Note: the PDK is modified. The flow below ran on IHP SG13G2 with a modified .lib file, in which the cells' delays, pin capacitances and power were randomly rescaled. The results are therefore not those of the original IHP SG13G2. The other PDK files (.lef, .gds, wire RC) are unchanged.

--- config.mk ---
export PLATFORM = ihp-sg13g2
export DESIGN_NAME = count4_up_sync
export DESIGN_NICKNAME = d
export VERILOG_FILES = /design/src/rtl/count4_up_sync.sv
export SDC_FILE = /design/constraint.sdc
export NUM_CORES = 1
export LEC_CHECK = 0
export BUFFER_PORTS_ARGS = -buffer_cell sg13g2_buf_1
export CAP_MARGIN = 20
export CORE_AREA = 24 24 87 90
export CTS_BUF_LIST = sg13g2_buf_2
export DETAILED_ROUTE_END_ITERATION = 6
export DIE_AREA = 0 0 111 114
export LIB_FILES = /design/modified/sg13g2_stdcell_typ_1p20V_25C.lib
export PLACE_DENSITY = 0.4
export SLEW_MARGIN = 20
export SYNTH_ARGS = -nofsm -noshare
export SYNTH_HDL_FRONTEND = slang
export SYNTH_SLANG_ARGS = --single-unit
--- constraint.sdc ---
create_clock -name clk -period 0.8 [get_ports clk]
set_input_delay 0.08 -clock clk [delete_from_list [all_inputs] [get_ports clk]]
set_output_delay 0.08 -clock clk [all_outputs]
set_load 0.005 [all_outputs]
--- src/rtl/count4_up_sync.sv ---
// count4_up_sync: synchronous up counter with enable, parallel load,
// programmable modulus and a combinational terminal-count carry for cascading.
module count4_up_sync #(
  parameter int unsigned WIDTH   = 4,
  parameter int unsigned MODULUS = 16
) (
  input  logic             clk,
  input  logic             reset,
  input  logic             en,
  input  logic             load,
  input  logic [WIDTH-1:0] d,
  output logic [WIDTH-1:0] q,
  output logic             tc,
  output logic             wrap
);

  // One extra bit so MODULUS == 2^WIDTH is representable in compares.
  localparam int unsigned     CW      = WIDTH + 1;
  localparam logic [CW-1:0]   MOD_EXT = CW'(MODULUS);
  localparam logic [WIDTH-1:0] TERM   = WIDTH'(MODULUS - 1);

  logic [WIDTH-1:0] toggle;
  logic             at_term;
  logic             out_of_range;
  logic             d_in_range;

  // AND-chain toggle enables: bit i flips when en and all lower bits are 1.
  always_comb begin
    toggle[0] = en;
    for (int i = 1; i < int'(WIDTH); i++) begin
      toggle[i] = toggle[i-1] & q[i-1];
    end
  end

  // Range qualifiers for the wrap point, upset recovery and load clamping.
  always_comb begin
    at_term      = (q == TERM);
    out_of_range = ({1'b0, q} >= MOD_EXT);
    d_in_range   = ({1'b0, d} < MOD_EXT);
  end

  // Carry-out is same-cycle so a cascaded stage advances on the wrapping edge.
  assign tc = at_term & en;

  // Count state and wrap pulse; priority reset > load > en > hold.
  always_ff @(posedge clk) begin
    if (reset) begin
      q    <= '0;
      wrap <= 1'b0;
    end else if (load) begin
      q    <= d_in_range ? d : '0;
      wrap <= 1'b0;
    end else if (en) begin
      q    <= (at_term | out_of_range) ? '0 : (q ^ toggle);
      wrap <= at_term;
    end else begin
      wrap <= 1'b0;
    end
  end

endmodule
--- ihp-sg13g2_excerpts/config.mk ---
# Some lines of ihp-sg13g2/config.mk
# The design's config.mk overrides what is set with ?=.
export DONT_USE_CELLS += \
sg13g2_lgcp_1 \
sg13g2_sighold \
sg13g2_slgcp_1 \
sg13g2_dfrbp_2
export MIN_ROUTING_LAYER    ?= Metal2
export MAX_ROUTING_LAYER    ?= Metal5
--- ihp-sg13g2_excerpts/tech.lef ---
# Some lines of ihp-sg13g2/lef/sg13g2_tech.lef
LAYER Metal2
  TYPE ROUTING ;
  DIRECTION VERTICAL ;
  PITCH 0.48 ;
  WIDTH 0.20 ;
END Metal2
LAYER Metal3
  TYPE ROUTING ;
  DIRECTION HORIZONTAL ;
  PITCH 0.42 ;
  WIDTH 0.20 ;
END Metal3
LAYER Metal4
  TYPE ROUTING ;
  DIRECTION VERTICAL ;
  PITCH 0.48 ;
  WIDTH 0.20 ;
END Metal4
LAYER Metal5
  TYPE ROUTING ;
  DIRECTION HORIZONTAL ;
  PITCH 0.42 ;
  WIDTH 0.20 ;
END Metal5
# Some lines of ihp-sg13g2/lef/sg13g2_stdcell.lef
SITE CoreSite
  CLASS CORE ;
  SIZE 0.48 BY 3.78 ;
END CoreSite
--- ihp-sg13g2_excerpts/setRC.tcl ---
# Some lines of ihp-sg13g2/setRC.tcl
# Resistance in kohm and capacitance in pF, per um of wire. Final timing uses extracted values instead.
set_layer_rc -layer Metal2 -resistance 2.53519E-03 -capacitance 1.69121E-04
set_layer_rc -layer Metal3 -resistance 1.54329E-03 -capacitance 1.82832E-04
set_layer_rc -layer Metal4 -resistance 6.31424E-04 -capacitance 1.66454E-04
set_layer_rc -layer Metal5 -resistance 6.84051E-04 -capacitance 8.57431E-05
set_wire_rc -signal -resistance 2.07259E-03 -capacitance 1.73072E-04
set_wire_rc -clock -resistance 2.48603E-03 -capacitance 1.44812E-04
--- ihp-sg13g2_excerpts/modified/cells.lib ---
/* modified .lib: these are not the original PDK's values */
/* An excerpt, not the whole library; the values are the modified ones that the flow read. It holds,
   for a selection of cell families, the type with the most total area after synthesis (run 1). Some
   cells of the worst setup path after layout (run 1) are included. Delay tables are given for some
   arcs of that path, cut to the rows and columns near its slews and loads. The other tables are
   samples, cut to their first index points. Other cells, attributes and tables are omitted. */
/* /design/modified/sg13g2_stdcell_typ_1p20V_25C.lib (modified) */
library (sg13g2_stdcell_typ_1p20V_25C) {
  delay_model : table_lookup;
  capacitive_load_unit (1,pf);
  leakage_power_unit : "1pW";
  time_unit : "1ns";
  voltage_unit : "1V";
  nom_voltage : 1.2;
  power_lut_template (POWER_7x7ds1) {
    variable_1 : input_transition_time;
    variable_2 : total_output_net_capacitance;
  }
  lu_table_template (TIMING_DELAY_7x7ds1) {
    variable_1 : input_net_transition;
    variable_2 : total_output_net_capacitance;
  }
  power_lut_template (passive_POWER_7x1ds1) {
    variable_1 : input_transition_time;
  }
  cell (sg13g2_a21oi_1) {
    area : 9.072;
    cell_leakage_power : 188.887;
    pin (Y) {
      direction : "output";
      function : "!((A1*A2)+B1)";
      timing () {
        related_pin : "A1";
        timing_sense : negative_unate;
        timing_type : combinational;
        cell_rise (TIMING_DELAY_7x7ds1) {
          index_1 ("0.0186, 0.0966, 0.174");
          index_2 ("0.001, 0.0234, 0.039");
          values ( \
            "0.0379973, 0.144749, 0.217676", \
            "0.0588447, 0.171041, 0.244311", \
            "0.0702566, 0.193146, 0.267349" \
          );
        }
      }
      internal_power () {
        related_pin : "B1";
        rise_power (POWER_7x7ds1) {
          index_1 ("0.0186, 0.0966, 0.174");
          index_2 ("0.001, 0.0234");
          values ( \
            "0.00326307, 0.00391413", \
            "0.00317658, 0.00355201", \
            "0.00340066, 0.00344063" \
          );
        }
      }
    }
    pin (A1) {
      direction : "input";
      capacitance : 0.00397837;
    }
    pin (A2) {
      direction : "input";
      capacitance : 0.00402533;
    }
    pin (B1) {
      direction : "input";
      capacitance : 0.00379934;
    }
  }
  cell (sg13g2_and2_1) {
    area : 9.072;
    pin (X) {
      direction : "output";
      function : "(A*B)";
      timing () {
        related_pin : "B";
        timing_sense : positive_unate;
        timing_type : combinational;
        cell_rise (TIMING_DELAY_7x7ds1) {
          index_1 ("0.0186, 0.0966, 0.174");
          index_2 ("0.001, 0.0234");
          values ( \
            "0.0439359, 0.0866183", \
            "0.0631048, 0.106277", \
            "0.0761732, 0.120088" \
          );
        }
      }
    }
    pin (A) {
      direction : "input";
      capacitance : 0.00246628;
    }
    pin (B) {
      direction : "input";
      capacitance : 0.00246004;
    }
  }
  cell (sg13g2_and4_1) {
    area : 14.5152;
    cell_leakage_power : 218.749;
    pin (X) {
      direction : "output";
      function : "(A*B*C*D)";
      timing () {
        related_pin : "B";
        timing_sense : positive_unate;
        timing_type : combinational;
        cell_rise (TIMING_DELAY_7x7ds1) {
          index_1 ("0.0186, 0.0966, 0.174");
          index_2 ("0.001, 0.0234, 0.039");
          values ( \
            "0.0791015, 0.130694, 0.158573", \
            "0.0973685, 0.149138, 0.177309", \
            "0.111947, 0.164622, 0.192909" \
          );
        }
      }
    }
    pin (A) {
      direction : "input";
      capacitance : 0.00229868;
    }
    pin (B) {
      direction : "input";
      capacitance : 0.00242092;
    }
    pin (C) {
      direction : "input";
      capacitance : 0.00241645;
    }
    pin (D) {
      direction : "input";
      capacitance : 0.00242418;
    }
  }
  cell (sg13g2_buf_1) {
    area : 7.2576;
    pin (X) {
      direction : "output";
      function : "A";
      timing () {
        related_pin : "A";
        timing_sense : positive_unate;
        timing_type : combinational;
        cell_rise (TIMING_DELAY_7x7ds1) {
          index_1 ("0.0186, 0.0966");
          index_2 ("0.001, 0.0234");
          values ( \
            "0.0278325, 0.0645764", \
            "0.0464656, 0.0835677" \
          );
        }
      }
    }
    pin (A) {
      direction : "input";
      capacitance : 0.00298767;
    }
  }
  cell (sg13g2_dfrbpq_1) {
    area : 48.9888;
    cell_leakage_power : 459.464;
    pin (Q) {
      direction : "output";
      function : "IQ";
      timing () {
        related_pin : "CLK";
        timing_sense : non_unate;
        timing_type : rising_edge;
        cell_rise (TIMING_DELAY_7x7ds1) {
          index_1 ("0.0186, 0.0966");
          index_2 ("0.0234, 0.039");
          values ( \
            "0.110778, 0.132436", \
            "0.129851, 0.151567" \
          );
        }
      }
    }
    pin (CLK) {
      direction : "input";
      capacitance : 0.00324053;
      internal_power () {
        rise_power (passive_POWER_7x1ds1) {
          index_1 ("0.0186, 0.0966, 0.174");
          values ( \
            "0.0197738, 0.0190823, 0.0191296" \
          );
        }
      }
    }
    pin (D) {
      direction : "input";
      capacitance : 0.00166096;
    }
    pin (RESET_B) {
      direction : "input";
      capacitance : 0.00595139;
    }
    ff (IQ,IQN) {
      clear : "RESET_B'";
      clocked_on : "CLK";
      next_state : "D";
    }
  }
  cell (sg13g2_inv_1) {
    area : 5.4432;
    cell_leakage_power : 57.3329;
    pin (Y) {
      direction : "output";
      function : "!(A)";
      timing () {
        related_pin : "A";
        timing_sense : negative_unate;
        timing_type : combinational;
        cell_rise (TIMING_DELAY_7x7ds1) {
          index_1 ("0.0186, 0.0966, 0.174");
          index_2 ("0.001, 0.0234");
          values ( \
            "0.0117219, 0.0483912", \
            "0.022705, 0.072606", \
            "0.0281918, 0.0917871" \
          );
        }
      }
    }
    pin (A) {
      direction : "input";
      capacitance : 0.00318287;
    }
  }
  cell (sg13g2_nand2_1) {
    area : 7.2576;
    cell_leakage_power : 85.3079;
    pin (Y) {
      direction : "output";
      function : "!(A*B)";
      timing () {
        related_pin : "A";
        timing_sense : negative_unate;
        timing_type : combinational;
        cell_rise (TIMING_DELAY_7x7ds1) {
          index_1 ("0.0186, 0.0966, 0.174");
          index_2 ("0.001, 0.0234");
          values ( \
            "0.0190831, 0.0729627", \
            "0.0367127, 0.108791", \
            "0.0455106, 0.137179" \
          );
        }
      }
    }
    pin (A) {
      direction : "input";
      capacitance : 0.00314566;
    }
    pin (B) {
      direction : "input";
      capacitance : 0.00324615;
    }
  }
  cell (sg13g2_o21ai_1) {
    area : 9.072;
    cell_leakage_power : 129.173;
    pin (Y) {
      direction : "output";
      function : "!((A1+A2)*B1)";
      timing () {
        related_pin : "A1";
        timing_sense : negative_unate;
        timing_type : combinational;
        cell_rise (TIMING_DELAY_7x7ds1) {
          index_1 ("0.0186, 0.0966");
          index_2 ("0.001, 0.0234, 0.039");
          values ( \
            "0.0360944, 0.120759, 0.178731", \
            "0.0514881, 0.138257, 0.196383" \
          );
        }
      }
    }
    pin (A1) {
      direction : "input";
      capacitance : 0.00374242;
    }
    pin (A2) {
      direction : "input";
      capacitance : 0.00370807;
    }
    pin (B1) {
      direction : "input";
      capacitance : 0.00356269;
    }
  }
  cell (sg13g2_tiehi) {
    area : 7.2576;
    cell_leakage_power : 72.5826;
    pin (L_HI) {
      direction : "output";
      function : "1";
    }
  }
  cell (sg13g2_xor2_1) {
    area : 14.5152;
    cell_leakage_power : 253.199;
    pin (X) {
      direction : "output";
      function : "(A^B)";
      timing () {
        related_pin : "A";
        timing_sense : non_unate;
        timing_type : combinational;
        cell_rise (TIMING_DELAY_7x7ds1) {
          index_1 ("0.0186, 0.0966, 0.174");
          index_2 ("0.001, 0.0234");
          values ( \
            "0.0499173, 0.162067", \
            "0.0742387, 0.190202", \
            "0.0891225, 0.213886" \
          );
        }
      }
      internal_power () {
        related_pin : "B";
        rise_power (POWER_7x7ds1) {
          index_1 ("0.0186, 0.0966");
          index_2 ("0.001, 0.0234, 0.039");
          values ( \
            "0.0142494, 0.0134098, 0.0129757", \
            "0.012852, 0.0127406, 0.0124602" \
          );
        }
      }
    }
    pin (A) {
      direction : "input";
      capacitance : 0.00654961;
    }
    pin (B) {
      direction : "input";
      capacitance : 0.0058546;
    }
  }
}
# results with the modified .lib
== The excerpt's cells in the synthesized netlist (run 1) ==
{| class="wikitable"
|+ Cells by type
! library cell !! count !! area (um^2)
|-
| dfrbpq_1 || 5 || 244.9
|-
| xor2_1 || 3 || 43.5
|-
| a21oi_1 || 4 || 36.3
|-
| o21ai_1 || 3 || 27.2
|-
| nand2_1 || 3 || 21.8
|-
| and4_1 || 1 || 14.5
|-
| inv_1 || 2 || 10.9
|-
| and2_1 || 1 || 9.1
|-
| tiehi || 1 || 7.3
|-
| types not in the excerpt (3) || 3 || 36.3
|-
| all cells || 26 || 451.8
|}

== Slew, load and delay along the final worst setup path (run 1) ==
Extracted parasitics: loads include the wires, and delays are computed at the effective capacitance, not at the whole load.

* Path kind: register -> output
* Launch clock arrival: 0.0786 ns

{| class="wikitable"
|+ Arcs
! library cell !! timing arc !! transitions !! input wire delay (ns) !! input slew (ns) !! fanout !! load capacitance (pF) !! cell delay (ns)
|-
| dfrbpq_1 || CLK->Q || rise->rise || 0.0000 || 0.0229 || 5 || 0.0250 || 0.1140
|-
| and4_1 || B->X || rise->rise || 0.0002 || 0.0538 || 2 || 0.0139 || 0.1170
|-
| and2_1 || B->X || rise->rise || 0.0002 || 0.0491 || 2 || 0.0065 || 0.0620
|-
| buf_1 || A->X || rise->rise || 0.0000 || 0.0243 || 1 || 0.0099 || 0.0437
|}

* Data arrival time: 0.4160 ns
* Required time: 0.7200 ns
* Setup slack: 0.3040 ns

# results with the modified .lib
==> qor.csv, run 1 <==
stage,metric,value,unit
clock_tree,cts_buffer_depth,2,
route,avgViaCountPerCell,4.809,
route,postRouteWirelength,1132,um
layout,layout.nets,56,
layout,drive_gt1_share,8.511,%
timing,tightest_slew,0.09158,ns
power,leakagePower,245.2,nW
min_path,holdPathStages,2,
route,drc,0,
clock_tree,hold_buffers,0,
timing,drv_fanout,0,
timing,relSlewSlack,96.35,%
layout,fin_area,611.5,um^2
global_routing,grt-ovfl-total,0,
min_path,min_from,reset,
worst_setup_path,max_stage_delay,0.12,ns
floorplanning,io_pins,14,
power,p_per_area,1485,nW/um^2
floorplanning,dieArea,12650,um^2
route,wire_per_inst,24.09,um
floorplanning,die_w,111,um
floorplanning,design.core.area,3803,um^2
worst_setup_path,worst-path-buf-inv,1,
timing,skew,0.0009589,ns
worst_setup_path,path_class,reg2out,
placement,gp_congestion,0.4924,
yosys,synth_flop_cell,dfrbpq_1,
yosys,synth-seq-cells,5,
power,ir_worst_vdd,4.356,mV
power,p_total,0.9078,mW
global_routing,grt_pass1_wl,1713,um
global_routing,grt_antenna_before_repair,0,
yosys,synthTopCellsByCount,"5 x dfrbpq_1, 4 x a21oi_1, 3 x nand2_1, 3 x o21ai_1, 3 x xor2_1",
yosys,ys_types,12,
route,ant_nets,0,
yosys,syn_area,451.8,um^2
layout,diodes,0,
clock_tree,ctsRootBufferMaster,buf_2,
timing,finalCritPeriodShare,61.99,%
worst_setup_path,end_kind,output pin,
timing,rsz0062_at_grt,false,
timing,maxSlewViolCount,0,
worst_setup_path,cp_data_arrival_time,0.42,ns
run_status,status,completed,
yosys,synth_top_cell_by_area,dfrbpq_1,
min_path,min_to,q[0],
floorplanning,rows,16,
timing,setup_viol,0,
yosys,syn_avg_cell_area,17.38,um^2
timing,fmax,2016,MHz
timing,timing.setup.tns,0,ns
yosys,syn_inst,26,
clock_tree,cts_setup_buffers,0,
worst_setup_path,crit_slowest_cell,and4_1,
worst_setup_path,critPathMaxFanout,5,
clock_tree,clock_latency,0.08,ns
route,drt_iter0_drc,0,
worst_setup_path,required,0.72,ns
clock_tree,cts_tree,done,
route,dr.pass1.iters,1,
yosys,yosysWarnings,1,
worst_setup_path,reg2reg_slack,0.37,ns
worst_setup_path,r2r-end,q[3],
floorplanning,dieHeight,114,um
placement,hpwl,987.5,um
timing,finalHoldViolCount,0,
layout,fin_util,16.08,%
placement,dpl_cell_area,575.2,um^2
placement,portBuffers,13,
clock_tree,cts_sinks,5,
layout,area_delta_synth_final,35.34,%
floorplanning,tap_cells,0,
timing,period_needed,0.4960,ns
worst_setup_path,path_cells,and4_1 -> and2_1 -> buf_1,
floorplanning,initial_core_util,11.88,%
min_path,hold_class,in2reg,
worst_setup_path,reg2reg_from,q[0],
job,cap_violations,0,
yosys,seq_area_frac_synth,54.22,%
global_routing,grt_pass1_vias,248,
clock_tree,cts_buffers,3,
yosys,synthDominantCellAreaShare,54.22,%
route,vias,226,
clock_tree,clk_pin_slew,0.02,ns
global_routing,grt_max_degree,9,
worst_setup_path,start_kind,flip-flop,
yosys,synth.most_common_cell,dfrbpq_1,
worst_setup_path,ff2ff_path_depth,3,
clock_tree,ctsResizeCount,0,
clock_tree,h-tree-depth,1,
worst_setup_path,crit_family,simple AND/OR/NAND/NOR gates,
global_routing,grt.total_usage,1.454,%
yosys,synth.area.top_cells,"dfrbpq_1 54%, xor2_1 9.6%, a21oi_1 8.0%",
per-stage QoR:
| step | cells | setup slack [ns] | hold WS, ns |
|---|---|---|---|
| after global routing | 47 | 0.2645 | 0.07505 |
| after global placement | 43 | 0.3568 | 0.1559 |
| after CTS | 47 | 0.2893 | 0.07460 |
| final | 47 | 0.3041 | 0.07562 |
| after floorplan | 30 | 0.4102 | 0.1120 |
| after detailed placement | 43 | 0.3428 | 0.1587 |
power by group:
part	internal, mW	total [mW]	switching [mW]
sequential	0.636	0.646	0.00983
clock	0.129	0.201	0.0720
combinational	0.0332	0.0602	0.0270
placed cells by master (no fill, tap or decap), types with 2 or more instances in the layout:
master	instances
nand2_1	3
tiehi	5
inv_1	2
buf_1	13
dfrbpq_1	5
xor2_1	3
o21ai_1	3
a21oi_1	4
buf_2	4
final cells by class:
type | count | area (um^2)
clock buffers | 4 | 36.29
fillers | 301 | 3192
inverters | 2 | 10.89
multi-input cells | 18 | 188.7
flip-flops and latches | 5 | 244.9
tie cells | 5 | 36.29
repair buffers | 13 | 94.35
sequential cells by signal, indices dropped and copies added (netlist names):
signal	cells
q	4
wrap	1
layer usage:
metal   vias up  routed length [um]  global-route usage [%]
Metal1      129                   -                       -
Metal4        0                   3                       0
Metal3        2                 559                   2.785
Metal2       95                 569                   3.047
Metal5        -                   0                       0
cell families after synthesis:
| group | after synthesis | synth area share (%) |
|---|---|---|
| AOI/OAI and AO/OA | 7 | 14.06 |
| and+or+nand+nor | 7 | 14.86 |
| DFF | 5 | 54.22 |
| xor gates and xnor gates | 4 | 12.85 |
| buffers and inverters | 2 | 2.410 |
| other | 1 | 1.606 |
worst max path at each step:
stage / start / to / slack, ns / depth (start not counted)
4_1_cts: q[0] / tc / 0.29 / 3
6_report: q[0] / tc / 0.30 / 3
3_3_place_gp: en / q[3] / 0.36 / 4
2_1_floorplan: q[0] / wrap / 0.41 / 3
5_1_grt: q[0] / tc / 0.26 / 3
3_5_place_dp: en / q[3] / 0.34 / 4
No activity file was read; power rests on OpenSTA's default activity.
==> run 2, diff against run 1 <==
- ABC_AREA: not set -> 1
- PLACE_DENSITY: 0.4 -> 0.42
# results with the modified .lib
==> qor.csv, run 2 <==
stage,metric,value,unit
run_status,status,completed,
clock_tree,clock_latency,0.08,ns
power,power_switching,0.1226,mW
timing,maxSlewViolCount,0,
clock_tree,cts_setup_buffers,0,
power,ir_worst_vdd,2.394,mV
worst_setup_path,reg2reg_slack,0.36,ns
layout,layout.nets,71,
timing,skew,0.005431,ns
layout,final_cells,62,
worst_setup_path,max_stage_delay,0.11,ns
worst_setup_path,start_kind,flip-flop,
global_routing,grt-ovfl-total,0,
floorplanning,tap_cells,0,
timing,tightest_slew,0.08723,ns
clock_tree,cts_buffer_depth,2,
timing,fmax,2034,MHz
layout,diodes,0,
worst_setup_path,required,0.72,ns
worst_setup_path,r2r-end,q[3],
worst_setup_path,path_cells,nand2_2 -> nor3_2 -> buf_1,
floorplanning,dieHeight,114,um
power,internal_power,0.8045,mW
timing,hold_ws,0.06162,ns
worst_setup_path,crit_family,simple AND/OR/NAND/NOR gates,
yosys,synth_flop_cell,dfrbpq_1,
clock_tree,ctsResizeCount,0,
worst_setup_path,worst-path-buf-inv,1,
global_routing,grt_max_degree,6,
yosys,syn_area,546.1,um^2
clock_tree,cts_sinks,5,
power,leakagePower,238.9,nW
route,drt_iter0_drc,9,
route,drc,0,
floorplanning,initial_core_util,14.36,%
layout,largest_register_ffs,4,
yosys,synth.most_common_cell,nor2_1,
power,swShare,13.22,%
worst_setup_path,ff2ff_path_depth,7,
global_routing,grt_pass1_vias,297,
route,postRouteWirelength,1206,um
yosys,synthDominantCellAreaShare,44.85,%
yosys,seq_area_frac_synth,44.85,%
yosys,yosysWarnings,1,
power,pwr-share-comb,8.4,%
clock_tree,clk_pin_slew,0.03,ns
job,cap_violations,0,
min_path,hold_class,in2reg,
layout,top_register,q,
worst_setup_path,critPathMaxFanout,5,
min_path,min_to,q[1],
route,wire_per_inst,19.45,um
clock_tree,h-tree-depth,1,
timing,timing.setup.tns,0,ns
layout,drive_gt1_share,11.29,%
power,power_frac_clock,22.5,%
power,p_per_area,1314,nW/um^2
placement,gp_congestion,0.4770,
worst_setup_path,cp_data_arrival_time,0.41,ns
route,avgViaCountPerCell,4.661,
yosys,synthTopCellsByCount,"10 x nor2_1, 6 x nor2b_1, 5 x dfrbpq_1, 4 x inv_1, 4 x nand2_1",
min_path,holdPathStages,2,
min_path,min_from,reset,
worst_setup_path,crit_slowest_cell,dfrbpq_1,
layout,multi_input_area,264.9,um^2
timing,finalCritPeriodShare,61.46,%
power,p_seq_share,69.1,%
layout,reg_top3,"q x4, wrap x1",
layout,layout_commonest_cell,buf_1,
timing,relSlewSlack,96.52,%
layout,fillers,292,
timing,finalHoldViolCount,0,
clock_tree,cts_buffers,3,
layout,final_cell_mix,"13 x buf_1, 10 x nor2_1, 6 x nor2b_1, 5 x dfrbpq_1, 5 x tiehi",
worst_setup_path,reg2reg_from,q[0],
floorplanning,die_w,111,um
route,vias,289,
clock_tree,ctsRootBufferMaster,buf_2,
power,p_total,0.9273,mW
yosys,synth-seq-cells,5,
global_routing,grt_pass1_wl,1915,um
yosys,syn_avg_cell_area,13.32,um^2
global_routing,grt.total_usage,1.553,%
timing,drv_fanout,0,
floorplanning,io_pins,14,
yosys,synth.area.top_cells,"dfrbpq_1 45%, nor2_1 13%, nor2b_1 10%",
layout,regArea,244.9,um^2
yosys,ys_types,15,
floorplanning,rows,16,
floorplanning,design.core.area,3803,um^2
route,ant_nets,0,
timing,rsz0062_at_grt,false,
timing,period_needed,0.4916,ns
worst_setup_path,end_kind,output pin,
clock_tree,cts_tree,done,
placement,portBuffers,13,
layout,area_delta_synth_final,29.24,%
floorplanning,dieArea,12650,um^2
placement,hpwl,1042,um
route,dr.pass1.iters,2,
yosys,syn_inst,41,
global_routing,grt_antenna_before_repair,0,
worst_setup_path,path_class,reg2out,
placement,dpl.cell_count,58,
clock_tree,hold_buffers,0,
timing,setup_viol,0,
layout,fin_util,18.56,%
yosys,synth_top_cell_by_area,dfrbpq_1,
[run 2: area by class of cell]
type	count	area share, %
Multi-Input combinational cell	30	37.53
Sequential cell	5	34.70
Timing Repair Buffer	13	13.37
Clock buffer	4	5.141
Tie cell	5	5.141
Inverter	5	4.113
[run 2: power by group through the flow]
stage | Clock, mW | Sequential, mW | Combinational, mW
finish | 0.209 | 0.640 | 0.0780
global route | 0.230 | 0.642 | 0.0880
CTS | 0.212 | 0.641 | 0.0794
detailed placement | 0 | 0.645 | 0.0793
global placement | 0 | 0.645 | 0.0795
floorplan | 0 | 0.644 | 0.0518
[run 2: how the worst max path moves through the flow]
stage	start	endpoint	slack (ns)	cells past startpoint
2_1_floorplan	q[0]	q[3]	0.41	7
4_1_cts	q[0]	tc	0.30	3
3_3_place_gp	en	q[3]	0.34	8
3_5_place_dp	en	q[2]	0.34	8
5_1_grt	q[0]	tc	0.26	3
6_report	q[0]	tc	0.31	3
[run 2: per-layer routing]
| layer | part of all wire (%) | track usage, % | vias to the layer above | routed length (um) |
|---|---|---|---|---|
| Metal1 | - | - | 166 | - |
| Metal2 | 46 | 3.355 | 123 | 553 |
| Metal3 | 54 | 2.899 | 0 | 653 |
| Metal4 | 0 | 0 | 0 | 0 |
| Metal5 | 0 | 0 | - | 0 |
[run 2: kinds of logic (layout without fill, tap and decap cells)]
kind of cell / count (synthesis) / after routing / synth area share (%)
other cells: 1 / 5 / 1.329
flops: 5 / 5 / 44.85
simple gates: 27 / 27 / 42.52
xor+xnor: 1 / 1 / 2.658
compound gates: 2 / 2 / 3.322
buf+inv: 5 / 22 / 5.316
[run 2: worst register-to-register path, stage by stage (launching register included)]
cell	delay [ns]
dfrbpq_1	0.11
nand2_2	0.08
nor3_2	0.08
nor2b_1	0.03
inv_2	0.02
nor2_1	0.01
nor2b_1	0.03
nor2b_1	0.01
[run 2: metrics by stage]
| step | setup slack (ns) | area [um^2] |
|---|---|---|
| 2_1_floorplan | 0.4124 | 575.2 |
| 3_3_place_gp | 0.3402 | 669.5 |
| 3_5_place_dp | 0.3419 | 669.5 |
| 4_1_cts | 0.2966 | 705.8 |
| 5_1_grt | 0.2563 | 705.8 |
| 6_report | 0.3084 | 705.8 |
